File: src/rtl/muldiv_pkg.sv
// -----------------------------------------------------------------------------
// muldiv_pkg
//   Shared definitions for the RV32M iterative multiply/divide unit:
//   FSM state type, M-extension funct7 match value, funct3 op encodings
//   and the default datapath width.
// -----------------------------------------------------------------------------
package muldiv_pkg;

    localparam int unsigned MULDIV_XLEN = 32;

    localparam logic [6:0] MULDIV_FUNCT7 = 7'b0000001;

    localparam logic [2:0] F3_MUL    = 3'd0;
    localparam logic [2:0] F3_MULH   = 3'd1;
    localparam logic [2:0] F3_MULHSU = 3'd2;
    localparam logic [2:0] F3_MULHU  = 3'd3;
    localparam logic [2:0] F3_DIV    = 3'd4;
    localparam logic [2:0] F3_DIVU   = 3'd5;
    localparam logic [2:0] F3_REM    = 3'd6;
    localparam logic [2:0] F3_REMU   = 3'd7;

    typedef enum logic [1:0] {
        IDLE = 2'd0,
        BUSY = 2'd1,
        DONE = 2'd2
    } muldiv_state_e;

endpackage

File: src/rtl/muldiv_step.sv
// -----------------------------------------------------------------------------
// muldiv_step
//   One combinational radix-2 iteration on unsigned magnitudes.
//     is_div_i = 0 : shift-add multiply step. {hi,lo} is the running product,
//                    lo[0] is the current multiplier bit, opnd_i the
//                    multiplicand.
//     is_div_i = 1 : restoring divide step. hi is the partial remainder,
//                    lo shifts the dividend out at the top and collects
//                    quotient bits at the bottom, opnd_i is the divisor.
// Ports
//   is_div_i  in   select divide (1) or multiply (0) step
//   hi_i/lo_i in   current upper/lower working registers
//   opnd_i    in   multiplicand or divisor magnitude
//   hi_o/lo_o out  working registers after this step
// -----------------------------------------------------------------------------
module muldiv_step
    import muldiv_pkg::*;
#(
    parameter int unsigned XLEN = MULDIV_XLEN
) (
    input  logic            is_div_i,
    input  logic [XLEN-1:0] hi_i,
    input  logic [XLEN-1:0] lo_i,
    input  logic [XLEN-1:0] opnd_i,
    output logic [XLEN-1:0] hi_o,
    output logic [XLEN-1:0] lo_o
);

    logic [XLEN:0]   add_sum;
    logic [XLEN:0]   shifted;
    logic [XLEN-1:0] diff;
    logic            fits;

    always_comb begin
        add_sum = {1'b0, hi_i} + (lo_i[0] ? {1'b0, opnd_i} : '0);

        // 33-bit partial remainder; after a successful subtract the result
        // is below the divisor, so the low XLEN bits of the difference are exact.
        shifted = {hi_i, lo_i[XLEN-1]};
        fits    = (shifted >= {1'b0, opnd_i});
        diff    = shifted[XLEN-1:0] - opnd_i;

        if (is_div_i) begin
            hi_o = fits ? diff : shifted[XLEN-1:0];
            lo_o = {lo_i[XLEN-2:0], fits};
        end else begin
            hi_o = add_sum[XLEN:1];
            lo_o = {add_sum[0], lo_i[XLEN-1:1]};
        end
    end

endmodule

File: src/rtl/ex_muldiv.sv
// -----------------------------------------------------------------------------
// ex_muldiv
//   Iterative RV32M multiply/divide unit in the EX stage. Accepts an M-op
//   from ID/EX, stalls the front of the pipeline while iterating
//   (32 radix-2 steps), then presents the result for one cycle.
//   Divide-by-zero and signed overflow complete without iterating.
// Ports
//   clk_i      in   clock, rising edge
//   rst_n_i    in   asynchronous active-low reset
//   req_i      in   ID/EX holds a valid R-type op
//   funct_i    in   {funct7, funct3}
//   RS1data_i  in   forwarded rs1 value
//   RS2data_i  in   forwarded rs2 value
//   RDaddr_i   in   destination register
//   flush_i    in   squash the op in flight
//   stall_o    out  hold PC, IF/ID and ID/EX
//   done_o     out  one-cycle pulse, result_o/RDaddr_o valid
//   result_o   out  result of the completed op (held until the next one)
//   RDaddr_o   out  destination of the completed op (held)
// -----------------------------------------------------------------------------
module ex_muldiv
    import muldiv_pkg::*;
#(
    parameter int unsigned XLEN = MULDIV_XLEN
) (
    input  logic            clk_i,
    input  logic            rst_n_i,
    input  logic            req_i,
    input  logic [9:0]      funct_i,
    input  logic [XLEN-1:0] RS1data_i,
    input  logic [XLEN-1:0] RS2data_i,
    input  logic [4:0]      RDaddr_i,
    input  logic            flush_i,
    output logic            stall_o,
    output logic            done_o,
    output logic [XLEN-1:0] result_o,
    output logic [4:0]      RDaddr_o
);

    localparam int unsigned   CNT_W   = $clog2(XLEN);
    localparam logic [CNT_W-1:0] CNT_LAST = CNT_W'(XLEN - 1);
    localparam logic [XLEN-1:0]  MIN_NEG  = {1'b1, {(XLEN-1){1'b0}}};

    muldiv_state_e    state_q;
    logic [CNT_W-1:0] count_q;
    logic [XLEN-1:0]  hi_q;
    logic [XLEN-1:0]  lo_q;
    logic [XLEN-1:0]  opnd_q;
    logic [2:0]       f3_q;
    logic             neg_q;   // negate product / quotient
    logic             rneg_q;  // negate remainder
    logic [4:0]       rd_q;
    logic [XLEN-1:0]  result_q;
    logic [4:0]       rdout_q;

    // Decode of the incoming op
    logic            is_m_op;
    logic            go;
    logic [2:0]      f3;
    logic            in_div;
    logic            a_signed;
    logic            b_signed;
    logic            a_neg;
    logic            b_neg;
    logic [XLEN-1:0] a_mag;
    logic [XLEN-1:0] b_mag;
    logic            div_zero;
    logic            div_ovf;
    logic [XLEN-1:0] special_res;

    always_comb begin
        f3       = funct_i[2:0];
        is_m_op  = (funct_i[9:3] == MULDIV_FUNCT7);
        go       = rst_n_i & req_i & is_m_op & ~flush_i & (state_q == IDLE);
        in_div   = f3[2];
        a_signed = (f3 != F3_MULHU) && (f3 != F3_DIVU) && (f3 != F3_REMU);
        b_signed = (f3 == F3_MUL) || (f3 == F3_MULH) || (f3 == F3_DIV) || (f3 == F3_REM);
        a_neg    = a_signed & RS1data_i[XLEN-1];
        b_neg    = b_signed & RS2data_i[XLEN-1];
        a_mag    = a_neg ? (~RS1data_i + 1'b1) : RS1data_i;
        b_mag    = b_neg ? (~RS2data_i + 1'b1) : RS2data_i;
        div_zero = in_div && (RS2data_i == '0);
        div_ovf  = ((f3 == F3_DIV) || (f3 == F3_REM)) &&
                   (RS1data_i == MIN_NEG) && (RS2data_i == '1);

        // f3[1] distinguishes REM/REMU from DIV/DIVU
        if (div_zero) begin
            special_res = f3[1] ? RS1data_i : '1;
        end else begin
            special_res = f3[1] ? '0 : MIN_NEG;
        end
    end

    // Iteration datapath
    logic [XLEN-1:0] st_hi;
    logic [XLEN-1:0] st_lo;

    muldiv_step #(
        .XLEN (XLEN)
    ) u_step (
        .is_div_i (f3_q[2]),
        .hi_i     (hi_q),
        .lo_i     (lo_q),
        .opnd_i   (opnd_q),
        .hi_o     (st_hi),
        .lo_o     (st_lo)
    );

    // Sign fix-up applied to the output of the final step
    logic [2*XLEN-1:0] prod_fix;
    logic [XLEN-1:0]   quot_fix;
    logic [XLEN-1:0]   rem_fix;
    logic [XLEN-1:0]   final_res;

    always_comb begin
        prod_fix = neg_q  ? (~{st_hi, st_lo} + 1'b1) : {st_hi, st_lo};
        quot_fix = neg_q  ? (~st_lo + 1'b1)          : st_lo;
        rem_fix  = rneg_q ? (~st_hi + 1'b1)          : st_hi;

        if (!f3_q[2]) begin
            final_res = (f3_q == F3_MUL) ? prod_fix[XLEN-1:0] : prod_fix[2*XLEN-1:XLEN];
        end else begin
            final_res = f3_q[1] ? rem_fix : quot_fix;
        end
    end

    always_ff @(posedge clk_i or negedge rst_n_i) begin
        if (!rst_n_i) begin
            state_q  <= IDLE;
            count_q  <= '0;
            hi_q     <= '0;
            lo_q     <= '0;
            opnd_q   <= '0;
            f3_q     <= '0;
            neg_q    <= 1'b0;
            rneg_q   <= 1'b0;
            rd_q     <= '0;
            result_q <= '0;
            rdout_q  <= '0;
        end else begin
            case (state_q)
                IDLE: begin
                    if (go) begin
                        f3_q    <= f3;
                        rd_q    <= RDaddr_i;
                        neg_q   <= a_neg ^ b_neg;
                        rneg_q  <= a_neg;
                        count_q <= '0;
                        hi_q    <= '0;
                        // Multiply iterates over the multiplier in lo;
                        // divide shifts the dividend out of lo.
                        lo_q    <= in_div ? a_mag : b_mag;
                        opnd_q  <= in_div ? b_mag : a_mag;
                        if (div_zero || div_ovf) begin
                            result_q <= special_res;
                            rdout_q  <= RDaddr_i;
                            state_q  <= DONE;
                        end else begin
                            state_q  <= BUSY;
                        end
                    end
                end
                BUSY: begin
                    if (flush_i) begin
                        state_q <= IDLE;
                        count_q <= '0;
                    end else begin
                        hi_q    <= st_hi;
                        lo_q    <= st_lo;
                        count_q <= count_q + 1'b1;
                        if (count_q == CNT_LAST) begin
                            result_q <= final_res;
                            rdout_q  <= rd_q;
                            state_q  <= DONE;
                        end
                    end
                end
                DONE: begin
                    state_q <= IDLE;
                end
                default: begin
                    state_q <= IDLE;
                end
            endcase
        end
    end

    always_comb begin
        stall_o  = go | ((state_q == BUSY) & ~flush_i);
        done_o   = (state_q == DONE) & ~flush_i;
        result_o = result_q;
        RDaddr_o = rdout_q;
    end

endmodule

File: config.mk
export PLATFORM = ihp-sg13g2
export DESIGN_NAME = ex_muldiv
export DESIGN_NICKNAME = d
export VERILOG_FILES = /design/src/rtl/muldiv_pkg.sv /design/src/rtl/muldiv_step.sv /design/src/rtl/ex_muldiv.sv
export SDC_FILE = /design/constraint.sdc
export NUM_CORES = 1
export LEC_CHECK = 0
export BUFFER_PORTS_ARGS = -buffer_cell sg13g2_buf_2
export CORE_UTILIZATION = 60
export CTS_CLUSTER_SIZE = 5
export DETAILED_ROUTE_END_ITERATION = 8
export MAX_ROUTING_LAYER = Metal4
export PLACE_DENSITY = 0.79
export SLEW_MARGIN = 10
export SYNTH_ARGS = -nofsm -noshare
export SYNTH_HDL_FRONTEND = slang
export SYNTH_SLANG_ARGS = --single-unit
File: constraint.sdc
create_clock -name clk_i -period 6.5 [get_ports clk_i]
set_clock_uncertainty 0.15 [all_clocks]
set_input_delay 1.3 -clock clk_i [delete_from_list [all_inputs] [get_ports clk_i]]
set_output_delay 1.3 -clock clk_i [all_outputs]
set_load 0.05 [all_outputs]
== Word level (Yosys, flattened, before mapping) ==
Cells that the tools add are included.

* Bits in registers: 150
* Bits of input ports: 83
* Output and inout bits: 39
* Logic and storage cells: 114

* Add/sub/neg operators: 8
* $lt $le $gt $ge: 1
* Equality and inequality tests: 17
* Mux-type cells: 41
* Bitwise gates (word level): 16
* Reduce and logical (&&, ||, !) cells: 20

{| class="wikitable"
|+ Operators with widths
! operator !! count
|-
| $mux 32 || 24
|-
| $pmux 32 s2 || 3
|-
| $add 32x1->32 const B || 4
|-
| $not 32->32 || 4
|-
| $add 64x1->64 const B || 1
|-
| $eq 32x32->1 const B || 2
|-
| $mux 64 || 1
|-
| $not 64->64 || 1
|-
| $add 32x33->33 || 1
|-
| $ge 33x32->1 || 1
|-
| $logic_not 32->1 || 1
|-
| $sub 32x32->32 || 1
|-
| $mux 5 || 6
|-
| $pmux 5 s2 || 2
|-
| $ne 3x3->1 const B || 3
|-
| $and 1x1->1 || 8
|-
| $mux 2 || 4
|-
| $eq 7x1->1 const B || 1
|-
| $eq 3x3->1 const B || 2
|-
| $logic_not 3->1 || 2
|-
| $ne 2x2->1 const B || 3
|-
| $reduce_and 2->1 || 3
|-
| $add 5x1->5 const B || 1
|-
| $eq 5x5->1 const B || 1
|-
| 15 further kinds || 23
|}

== Logic depth before layout (Yosys ltp) ==
Gate-level depths: netlist of the first run.

* Depth after elaboration: 11
* Depth in mapped cells: 28

== Hierarchy ==
From an unflattened synthesis of the first run, not the netlist that was laid out.

* Cell total of the unflattened synthesis: 2407
* Area, all modules: 30011.9 µm²

{| class="wikitable"
|+ By module, submodules not included
! module !! times used !! cells each !! area an instance (µm²)
|-
| ex_muldiv || 1 || 1499 || 20917.0
|-
| muldiv_step || 1 || 908 || 9094.9
|}

== Least setup slack after synthesis of the first run ==
OpenSTA, ideal clock, no wires.

* Path kind: input to register
* Start point: input RS2data_i[0]
* End point: register result_q[17], in the netlist result_o[17]
* Library setup time: 119 ps
* Arrival: 4032 ps
* Data required time: 6231 ps
* Slack: 2199 ps
* Stages: 25
* Cell sequence: buf_4 -> nor4_2 -> and4_1 -> buf_1 -> nand4_1 -> buf_1 -> or4_1 -> buf_1 -> nor3_1 -> nor2b_1 -> nand3_1 -> nor2_1 -> nand3_1 -> or2_1 -> buf_4 -> nor4_2 -> and2_1 -> buf_4 -> or4_1 -> nand3_1 -> buf_4 -> inv_4 -> buf_8 -> mux2_1 -> a21o_1

* Longest elaborated chain between the ends: 6
* Elaborated cells on any way between the ends: 11

{| class="wikitable"
|+ Ends and longest elaborated chain
! what !! line !! RTL
|-
| start: declaration || ex_muldiv.sv:31 || <nowiki>input logic [XLEN-1:0] RS2data_i,</nowiki>
|-
| $logic_not 32->1 || ex_muldiv.sv:82 || <nowiki>div_zero = in_div && (RS2data_i == '0);</nowiki>
|-
| $logic_and 1x1->1 || ex_muldiv.sv:82 ||
|-
| $mux 32 || ex_muldiv.sv:87 || <nowiki>if (div_zero) begin</nowiki>
|-
| $mux 32 || ex_muldiv.sv:154 || <nowiki>if (div_zero || div_ovf) begin</nowiki>
|-
| $mux 32 || ex_muldiv.sv:143 || <nowiki>if (go) begin</nowiki>
|-
| $pmux 32 s2 || ex_muldiv.sv:141 || <nowiki>case (state_q)</nowiki>
|-
| end signal: assignment || ex_muldiv.sv:155 || <nowiki>result_q <= special_res;</nowiki>
|-
| end signal: assignment || ex_muldiv.sv:172 || <nowiki>result_q <= final_res;</nowiki>
|-
| end: declaration || ex_muldiv.sv:53 || <nowiki>logic [XLEN-1:0] result_q;</nowiki>
|}

Parallel ways exist; a longest one is shown, timed or not. The select of a mux whose other input is x is not followed.
A chain may end at the register's enable or synchronous reset.

== Final worst setup path of the first run ==
* Start point: register opnd_q[8]
* End point: register result_q[20], in the netlist result_o[20]

* Longest elaborated chain between the ends: 11
* Elaborated cells on any way between the ends: 22

{| class="wikitable"
|+ Ends and longest elaborated chain
! what !! line !! RTL
|-
| start: declaration || ex_muldiv.sv:48 || <nowiki>logic [XLEN-1:0] opnd_q;</nowiki>
|-
| start signal: assignment || ex_muldiv.sv:153 || <nowiki>opnd_q <= in_div ? b_mag : a_mag;</nowiki>
|-
| $mux 32 (tied with other cells) || muldiv_step.sv:35 || <nowiki>add_sum = {1'b0, hi_i} + (lo_i[0] ? {1'b0, opnd_i} : '0);</nowiki>
|-
| $add 32x33->33 / $mux 32 (equally long branches) || muldiv_step.sv:35, muldiv_step.sv:44 ||
|-
| $mux 32 || muldiv_step.sv:43 || <nowiki>if (is_div_i) begin</nowiki>
|-
| $not 64->64 / $not 32->32 (equally long branches) || ex_muldiv.sv:116, ex_muldiv.sv:118 ||
|-
| $add 64x1->64 / $add 32x1->32 (equally long branches) || ex_muldiv.sv:116, ex_muldiv.sv:118 ||
|-
| $mux 64 / $mux 32 (equally long branches) || ex_muldiv.sv:116, ex_muldiv.sv:118 ||
|-
| $mux 32 (on tied branches) || ex_muldiv.sv:121, ex_muldiv.sv:123 ||
|-
| $mux 32 (*) || ex_muldiv.sv:120 || <nowiki>if (!f3_q[2]) begin</nowiki>
|-
| $mux 32 (*) || ex_muldiv.sv:171 || <nowiki>if (count_q == CNT_LAST) begin</nowiki>
|-
| $mux 32 (*) || ex_muldiv.sv:164 || <nowiki>if (flush_i) begin</nowiki>
|-
| $pmux 32 s2 (*) || ex_muldiv.sv:141 ||
|}

Mark *: on every way between the ends. The rest lies on a longest branch, timed or not. The select of a mux whose other input is x is not followed.

==> impl_metrics.tcl, run 1 <==
set metrics [dict create \
    hold_buffers 0 \
    dp_hpwl_mm 73.2 \
    drcViolationCount 0 \
    cts_root_buffer "buf_8" \
    drive_gt1_share_pct 6.64 \
    finalCriticalPeriod_ns 4.71 \
    synth_area_per_cell_sq_um 12.0 \
    grt_start_max_net_pins 17 \
    syn_area_sq_um 33800 \
    clock_path_buffers 3 \
    initial_core_util_pct 60.9 \
    routed_via_density 7.37 \
    grt_pass1_vias 19642 \
    ys_types 36 \
    fin_nets 2966 \
    critPathSlowestCell "nand3_1" \
    worstPathRequired_ns 6.60 \
    cts_tree "built" \
    port-buffer-count 121 \
    switchingPower_w 0.000726 \
    path_cells "buf_1 > nor2b_1 > o21ai_1 > a21oi_1 > o21ai_1 > and4_1 > buf_1 > a21o_1 > a221oi_1 > or4_1 > nor4_2 > nand3_1 > nor3_2 > nand3b_1 > or3_1 > nand2_1 > xor2_1 > a221oi_1 > o21ai_1" \
    cts_made_buffers 49 \
    gp_congestion 0.765 \
    setup_viol 0 \
    area_growth_pct 3.89 \
    coreArea_sq_um 55600 \
    rows 62 \
    wire_per_inst_um 30.5 \
    switching_share_pct 24.7 \
    final-hold-violation-count 0 \
    synth.yosys.seq_area_share_pct 21.7 \
    synth-main-ff-cell "dfrbpq_1" \
    max_stage_delay_ns 0.37 \
    antenna_found_initial 0 \
    cts_resized 0 \
    post-cts-setup-buffers 0 \
    slew_headroom_pct 70.9 \
    die-width_um 273 \
    routed_wl_mm 88.2 \
    ys_warn_count 1 \
    crit_arrival_ns 4.81 \
    tns_ns 0 \
    n_antenna_cell 0 \
    wl_metal3_mm 39.0 \
    clkSinkCount 150 \
    boundaryPins 122 \
    vias 21294 \
    worst_path_most_repeated_cell "o21ai_1" \
    drt-initial-drc-count 2165 \
    fmax_ghz 0.212 \
    post-place-ws_ns 1.57 \
    tightest_slew_ns 0.729 \
    clockPowerShare_pct 36.6 \
    maxSlewViolCount 0 \
    ant_nets 0 \
    finalCritPeriodShare_pct 72.5 \
    combPwrFrac_pct 19.9 \
    intPower_w 0.00221 \
    overflow 0 \
    track_usage_pct 21.1 \
    clk_latency_ns 0.38 \
    synth_nets 2907 \
    p_leak_nw 1460 \
    p_seq_share_pct 43.5 \
    drv_cap 0 \
    rsz0062_at_grt "no" \
    grt_pass1_wl_mm 134 \
    worst_slack_ns 1.79 \
    drv_fanout 1 \
    start_kind "flip-flop" \
    h-tree-depth 5 \
    nFillCells 2966 \
    fp.dieH_um 273 \
    critPathCaptureType "flip-flop" \
    wl_metal2_mm 38.1 \
    dieArea_sq_um 74300 \
    taps 0 \
    crit_type "flip-flop to flip-flop" \
    ys_seq_elements 150 \
    hold_class "flip-flop to flip-flop" \
    wl_metal4_mm 11.0 \
    first_pass_iters 5 \
    power_density_nw_per_um2 83.6 \
    outcome "finished, violations left" \
    crit_fanout 8 \
    clk_pin_slew_worst_paths_ns 0.03 \
    ir_drop_uv 3930 \
    violations "max-fanout violations" \
    postSynthCellCount 2824 \
]
cell families after synthesis:
family	count (synthesis)	share of synthesized area, %
simple gates	1127	29.9
buf+inv	491	11.6
mux	101	5.42
flops	150	21.7
xor+xnor	229	9.82
compound gates	726	21.5
registers in the layout, indices dropped and copies added (netlist names), 2 cells and up:
signal,cells
hi_q,32
lo_q,32
opnd_q,32
result_o,32
RDaddr_o,5
count_q,5
rd_q,5
f3_q,3
state_q,2
critical path, delay by kind of cell (launching register included):
family | cells | cell delay [ns]
buffers and inverters | 2 | 0.47
DFF | 1 | 0.26
xor gates and xnor gates | 1 | 0.09
AOI/OAI and AO/OA | 7 | 1.47
and+or+nand+nor | 9 | 2.15
power groups by stage:
stage               Sequential [W]  Combinational, W  Clock (W)
floorplan                  0.00128          0.000440          0
finish                     0.00128          0.000585    0.00108
detailed placement         0.00129          0.000566          0
global route               0.00128          0.000634    0.00112
CTS                        0.00128          0.000570    0.00107
global placement           0.00129          0.000551          0
layer usage:
metal   global-route usage, %  up-vias  share of wire [%]
Metal1                      -     9927                  -
Metal2                   36.2     9841                 43
Metal3                   23.9     1526                 44
Metal4                   2.42        0                 12
Metal5                      -        -                  0
cell usage after synthesis, types with 16 or more instances:
cell,n,share of area [%]
o21ai_1,343,9.2
buf_1,287,6.2
nand2_1,279,6.0
nor2_1,210,4.5
a21oi_1,187,5.0
dfrbpq_1,150,22
xnor2_1,148,6.3
nand3_1,118,3.2
mux2_1,101,5.4
inv_1,91,1.5
xor2_1,81,3.5
nor3_1,77,2.1
a22oi_1,75,2.4
nand2b_1,72,1.9
a221oi_1,71,3.0
buf_2,69,1.8
nor2b_1,60,1.6
and2_1,58,1.6
a21o_1,49,1.8
or2_1,46,1.2
nand4_1,43,1.4
nor4_1,39,1.3
or4_1,33,1.4
buf_4,32,1.4
and4_1,21,0.90
nand3b_1,18,0.68
or3_1,18,0.68
and3_1,16,0.60
layout make-up:
cell class	instances	area [sq um]	share of cell area, %
Clock buffer	49	1500	4.28
Clock inverter	10	54.4	0.155
Inverter	93	513	1.46
Multi-Input combinational cell	2183	22600	64.2
Sequential cell	150	7350	20.9
Timing Repair Buffer	406	3170	9.01
cell usage in the layout (no fill, tap or decap), types with 118 or more instances in the layout:
master,instances
nand2_1,279
dfrbpq_1,150
nor2_1,210
buf_1,285
buf_2,121
a21oi_1,187
o21ai_1,343
nand3_1,118
xnor2_1,148
per-stage QoR:
step / instances / hold slack [ns] / cell area [sq um] / util (%) / total power [W]
after detailed placement: 2832 / 0.132 / 33600 / 60.5 / 0.00186
after CTS: 2891 / 0.141 / 35200 / 63.3 / 0.00292
after floorplan: 2824 / 0.122 / 33800 / - / 0.00172
final: 2891 / 0.139 / 35200 / 63.3 / 0.00294
after global routing: 2891 / 0.154 / 35200 / 63.3 / 0.00303
after global placement: 2832 / 0.134 / 33600 / 60.5 / 0.00184
path summary, 6_finish.rpt:
| check | depth (start not counted) | startpoint | to | slack (ns) |
|---|---|---|---|---|
| hold reg to reg | 2 | result_o[16] | result_o[16] | 0.14 |
| setup reg to reg | 19 | opnd_q[8] | result_o[20] | 1.79 |
| max in group asynchronous | 7 | rst_n_i | lo_q[7] | 3.79 |
| setup / recovery | 19 | opnd_q[8] | result_o[20] | 1.79 |
| hold / removal | 2 | result_o[16] | result_o[16] | 0.14 |
| min in group asynchronous | 1 | rst_n_i | rd_q[2] | 0.97 |
Note: power is estimated with default switching activity, not from simulation.
==> inputs of run 2 (changes only) <==
CORE_UTILIZATION = 58   (was 60)
PLACE_DENSITY = 0.8   (was 0.79)
clock period = 4.1 ns   (was 6.5 ns; I/O delays follow)
==> run 2 against run 1 <==
The run still ends with max-fanout violations unresolved; die area up 3.0%; wire length up 3.1%; via count up 2.0%; sequential power up 59%; highest routed layer unchanged.
==> impl_metrics.tcl, run 2 (synthesized netlist as in run 1, its figures left out) <==
set metrics [dict create \
    outcome "finished, violations left" \
    violations "max-fanout violations" \
    final_common_cell "o21ai_1" \
    path_buf_inv 3 \
    finalCriticalPeriod_ns 3.93 \
    fmax_ghz 0.255 \
    post_dp_cell_area_sq_um 34100 \
    finalCritPeriodShare_pct 95.8 \
    taps 0 \
    setup_viol 0 \
    finalPower_w 0.00470 \
    worst_slack_ns 0.172 \
    fp.dieH_um 277 \
    port-buffer-count 121 \
    dieArea_sq_um 76500 \
    maxSlewViolCount 0 \
    grt_pass1_vias 19947 \
    hold_class "flip-flop to flip-flop" \
    grt_pass1_wl_mm 138 \
    final-hold-violation-count 0 \
    post-place-ws_ns -0.0534 \
    coreArea_sq_um 57400 \
    layout_common_cells "o21ai_1, buf_1, nand2_1" \
    p_leak_nw 1540 \
    worstPathRequired_ns 4.19 \
    drt-initial-drc-count 2281 \
    placedCellCount 2885 \
    crit_fanout 7 \
    die-width_um 277 \
    wire_per_inst_um 30.7 \
    routed_wl_mm 90.9 \
    clkSinkCount 150 \
    drcViolationCount 0 \
    dp_hpwl_mm 74.9 \
    drv_cap 0 \
    worst_hold_slack_ns 0.157 \
    overflow 0 \
    slew_headroom_pct 82.6 \
    initial_core_util_pct 59.0 \
    vias 21720 \
    cts_tree "built" \
    area_growth_pct 5.88 \
    critical-path-top-delay-family "simple AND/OR/NAND/NOR gates" \
    gp_congestion 0.763 \
    power_density_nw_per_um2 131 \
    postLayoutCellArea_sq_um 35800 \
    cts_made_buffers 49 \
    fin_nets 3033 \
    crit_arrival_ns 4.01 \
    ant_nets 0 \
    hold_buffers 0 \
    fin_cells 2958 \
    clk_pin_slew_worst_paths_ns 0.03 \
    critPathCaptureType "flip-flop" \
    first_pass_iters 5 \
    track_usage_pct 21.0 \
    path_cells "buf_1 > nor2b_2 > o21ai_1 > a221oi_1 > or4_1 > and4_1 > buf_2 > a221oi_1 > nor2b_1 > or4_1 > nor4_2 > nand3_1 > buf_1 > nor3_2 > nand3b_1 > o21ai_1 > xnor2_1 > a221oi_1 > nor2b_1 > o21ai_1" \
    clock_path_buffers 3 \
    max_stage_delay_ns 0.30 \
    drive_gt1_share_pct 7.78 \
    rows 63 \
    tightest_slew_ns 0.437 \
    start_kind "flip-flop" \
    h-tree-depth 5 \
    crit_type "flip-flop to flip-flop" \
    clk_latency_ns 0.38 \
    boundaryPins 122 \
    n_antenna_cell 0 \
    critPathSlowestCell "a221oi_1" \
    nFillCells 3073 \
    r2r_slack_ns 0.17 \
    grt_start_max_net_pins 17 \
    antenna_found_initial 0 \
    ir_drop_uv 6450 \
    drv_fanout 1 \
    routed_via_density 7.34 \
    cts_root_buffer "buf_8" \
]
run 2: changes by cell type in the layout (fill, tap and decap cells not counted), sizes merged:
| cell | delta |
|---|---|
| buf | +67 |
run 2: cell type report:
cell class / count / area (sq um) / area share, %
sequential: 150 / 7350 / 20.5
timing repair buffer: 473 / 3750 / 10.5
inverter: 93 / 513 / 1.43
multi-input combinational: 2183 / 22700 / 63.2
clock inverter: 10 / 54.4 / 0.152
clock buffer: 49 / 1500 / 4.20
run 2: per-stage QoR:
stage            TNS, ns  util, %
6_report               0     62.4
5_1_grt        -0.000408     62.4
4_1_cts                0     62.1
3_5_place_dp      -0.234     59.4
3_3_place_gp           0     59.4
2_1_floorplan          0        -
run 2: routing by layer:
layer | GRT usage (%) | vias to the layer above | wire [um]
Metal1 | - | 10074 | -
Metal2 | 37.4 | 10080 | 40600
Metal3 | 23.2 | 1566 | 39500
Metal4 | 1.73 | 0 | 10800
Metal5 | - | - | 0
run 2: final timing paths:
kind                       depth (start not counted)      endpoint          from
max                                               20  result_o[24]     opnd_q[0]
min reg2reg                                        2  result_o[11]  result_o[11]
min in group asynchronous                          1       rd_q[2]       rst_n_i
max in group asynchronous                          7      lo_q[31]       rst_n_i
max reg2reg                                       20  result_o[24]     opnd_q[0]
min                                                2  result_o[11]  result_o[11]
run 2: repair_timing:
item	CTS	global route
resized for setup	0	18
endpoints found under the setup margin	0	19
setup buffers	0	14
run 2: worst reg2reg max path, stage delays in order, from the launching register on:
cell and delay (ns):
dfrbpq_1 0.20, buf_1 0.17, nor2b_2 0.16, o21ai_1 0.14
a221oi_1 0.23, or4_1 0.17, and4_1 0.23, buf_2 0.17
a221oi_1 0.13, nor2b_1 0.14, or4_1 0.27, nor4_2 0.19
nand3_1 0.14, buf_1 0.16, nor3_2 0.14, nand3b_1 0.21
o21ai_1 0.17, xnor2_1 0.11, a221oi_1 0.30, nor2b_1 0.11
o21ai_1 0.11
run 2: where the power goes:
group	total [W]	internal [W]	switching, W
Clock	0.00171	0.00116	0.000542
Combinational	0.000960	0.000361	0.000599
Sequential	0.00203	0.00201	0.0000208
Total	0.00470	0.00353	0.00116
==> inputs of run 3 (changes only) <==
REMOVE_ABC_BUFFERS = 1   (was unset)
==> run 3 against run 2 <==
The run still ends with max-fanout violations unresolved; sequential cell count unchanged; first-iteration DRC count fell by 11%; final cell count is 0.34% lower; setup slack worse by 0.034 ns; cell area shrank 0.43%; critical path type unchanged; critical endpoint is now result_o[30].
==> impl_metrics.tcl, run 3 (synthesized netlist as in run 1, its figures left out) <==
set metrics [dict create \
    routed_wl_mm 87.4 \
    fin_cells 2948 \
    drv_fanout 1 \
    critPathCaptureType "flip-flop" \
    worst_hold_slack_ns 0.150 \
    crit_type "flip-flop to flip-flop" \
    drv_cap 0 \
    power_density_nw_per_um2 131 \
    fp.dieH_um 277 \
    violations "max-fanout violations" \
    grt_pass1_wl_mm 134 \
    area_growth_pct 5.43 \
    postLayoutCellArea_sq_um 35700 \
    crit_fanout 7 \
    grt_pass1_vias 19834 \
    hold_class "flip-flop to flip-flop" \
    final-hold-violation-count 0 \
    cts_made_buffers 49 \
    outcome "finished, violations left" \
    p_leak_nw 1550 \
    clock_path_buffers 3 \
    start_kind "flip-flop" \
    dieArea_sq_um 76500 \
    fin_nets 3023 \
    fmax_ghz 0.252 \
    dp_hpwl_mm 71.8 \
    post_dp_cell_area_sq_um 34000 \
    ir_drop_uv 3870 \
    final_common_cell "o21ai_1" \
    rows 63 \
    clk_latency_ns 0.37 \
    taps 0 \
    port-buffer-count 121 \
    gp_congestion 0.732 \
    initial_core_util_pct 59.0 \
    clkSinkCount 150 \
    setup_viol 0 \
    layout_common_cells "o21ai_1, buf_1, nand2_1" \
    maxSlewViolCount 0 \
    finalCriticalPeriod_ns 3.96 \
    boundaryPins 122 \
    n_antenna_cell 0 \
    worstPathRequired_ns 4.20 \
    drive_gt1_share_pct 7.33 \
    ant_nets 0 \
    antenna_found_initial 0 \
    wire_per_inst_um 29.6 \
    crit_arrival_ns 4.06 \
    drcViolationCount 0 \
    cts_root_buffer "buf_8" \
    drt-initial-drc-count 2037 \
    routed_via_density 7.21 \
    grt_start_max_net_pins 17 \
    overflow 0 \
    first_pass_iters 5 \
    placedCellCount 2884 \
    clk_pin_slew_worst_paths_ns 0.03 \
    h-tree-depth 5 \
    hold_buffers 0 \
    rsz0062_at_grt "no" \
    vias 21258 \
    tightest_slew_ns 0.610 \
    finalCritPeriodShare_pct 96.6 \
    coreArea_sq_um 57400 \
    track_usage_pct 20.2 \
    slew_headroom_pct 75.7 \
    die-width_um 277 \
    cts_tree "built" \
]
## run 3: changes by cell type in the layout (fill, tap and decap cells not counted), moves of 2 or more
cell	delta
nor4_1	+2
nor4_2	-2
nor3_2	-2
buf_8	-2
buf_2	-9
nor3_1	+2
## run 3: path summary, 6_finish.rpt
check                                 from            to  slack [ns]  depth (start not counted)
worst min register to register  count_q[2]    count_q[2]        0.15                          1
worst max register to register     lo_q[0]  result_o[30]        0.14                         18
min in group asynchronous          rst_n_i    count_q[4]        0.52                          1
worst min-delay path            count_q[2]    count_q[2]        0.15                          1
max in group asynchronous          rst_n_i       lo_q[0]        1.77                          7
worst max-delay path               lo_q[0]  result_o[30]        0.14                         18
## run 3: final cells by class
cell class              instances  area, sq um
clock buffers                  49         1500
clock inverters                10         54.4
repair buffers                463         3630
inverters                      93          513
multi-input cells            2183        22600
flip-flops and latches        150         7350
fillers                      3058        21700
## run 3: metal layers
metal   share of wire [%]  global-route usage, %  wire length [um]  vias up
Metal4                 11                   1.73              9800        0
Metal1                  -                      -                 -    10034
Metal5                  0                      -                 0        -
Metal2                 45                   35.3             38900     9773
Metal3                 44                   22.8             38700     1451
## run 3: critical path, stage by stage, from the launching register on
cell	delay, ns
dfrbpq_1	0.30
buf_1	0.19
nand2_1	0.08
xnor2_1	0.23
or4_1	0.30
or4_1	0.18
o21ai_1	0.25
nor3_1	0.10
a221oi_1	0.15
mux2_1	0.21
nor4_1	0.28
nand3b_1	0.19
or4_1	0.23
or4_1	0.25
or3_1	0.20
a221oi_1	0.17
nor2b_1	0.11
a221oi_1	0.18
a21o_1	0.11
## run 3: what timing repair did
item / CTS / global route
endpoints found under the setup margin: 0 / 11
setup buffers: 0 / 5
gates resized for setup: 0 / 10
## run 3: report_power, final
group	internal, W	switching [W]	total, W
Sequential	0.00201	0.0000209	0.00203
Clock	0.00116	0.000549	0.00171
Combinational	0.000356	0.000588	0.000944
Total	0.00353	0.00116	0.00469
## run 3: through the flow
step	power [W]	setup TNS, ns	setup slack (ns)	util, %
4_1_cts	0.00465	0	0.195	62.0
3_5_place_dp	0.00295	0	0.00176	59.3
5_1_grt	0.00482	0	0.00272	62.2
3_3_place_gp	0.00293	0	0.136	59.3
6_report	0.00469	0	0.139	62.2
2_1_floorplan	0.00262	-288.84	-3.33	-
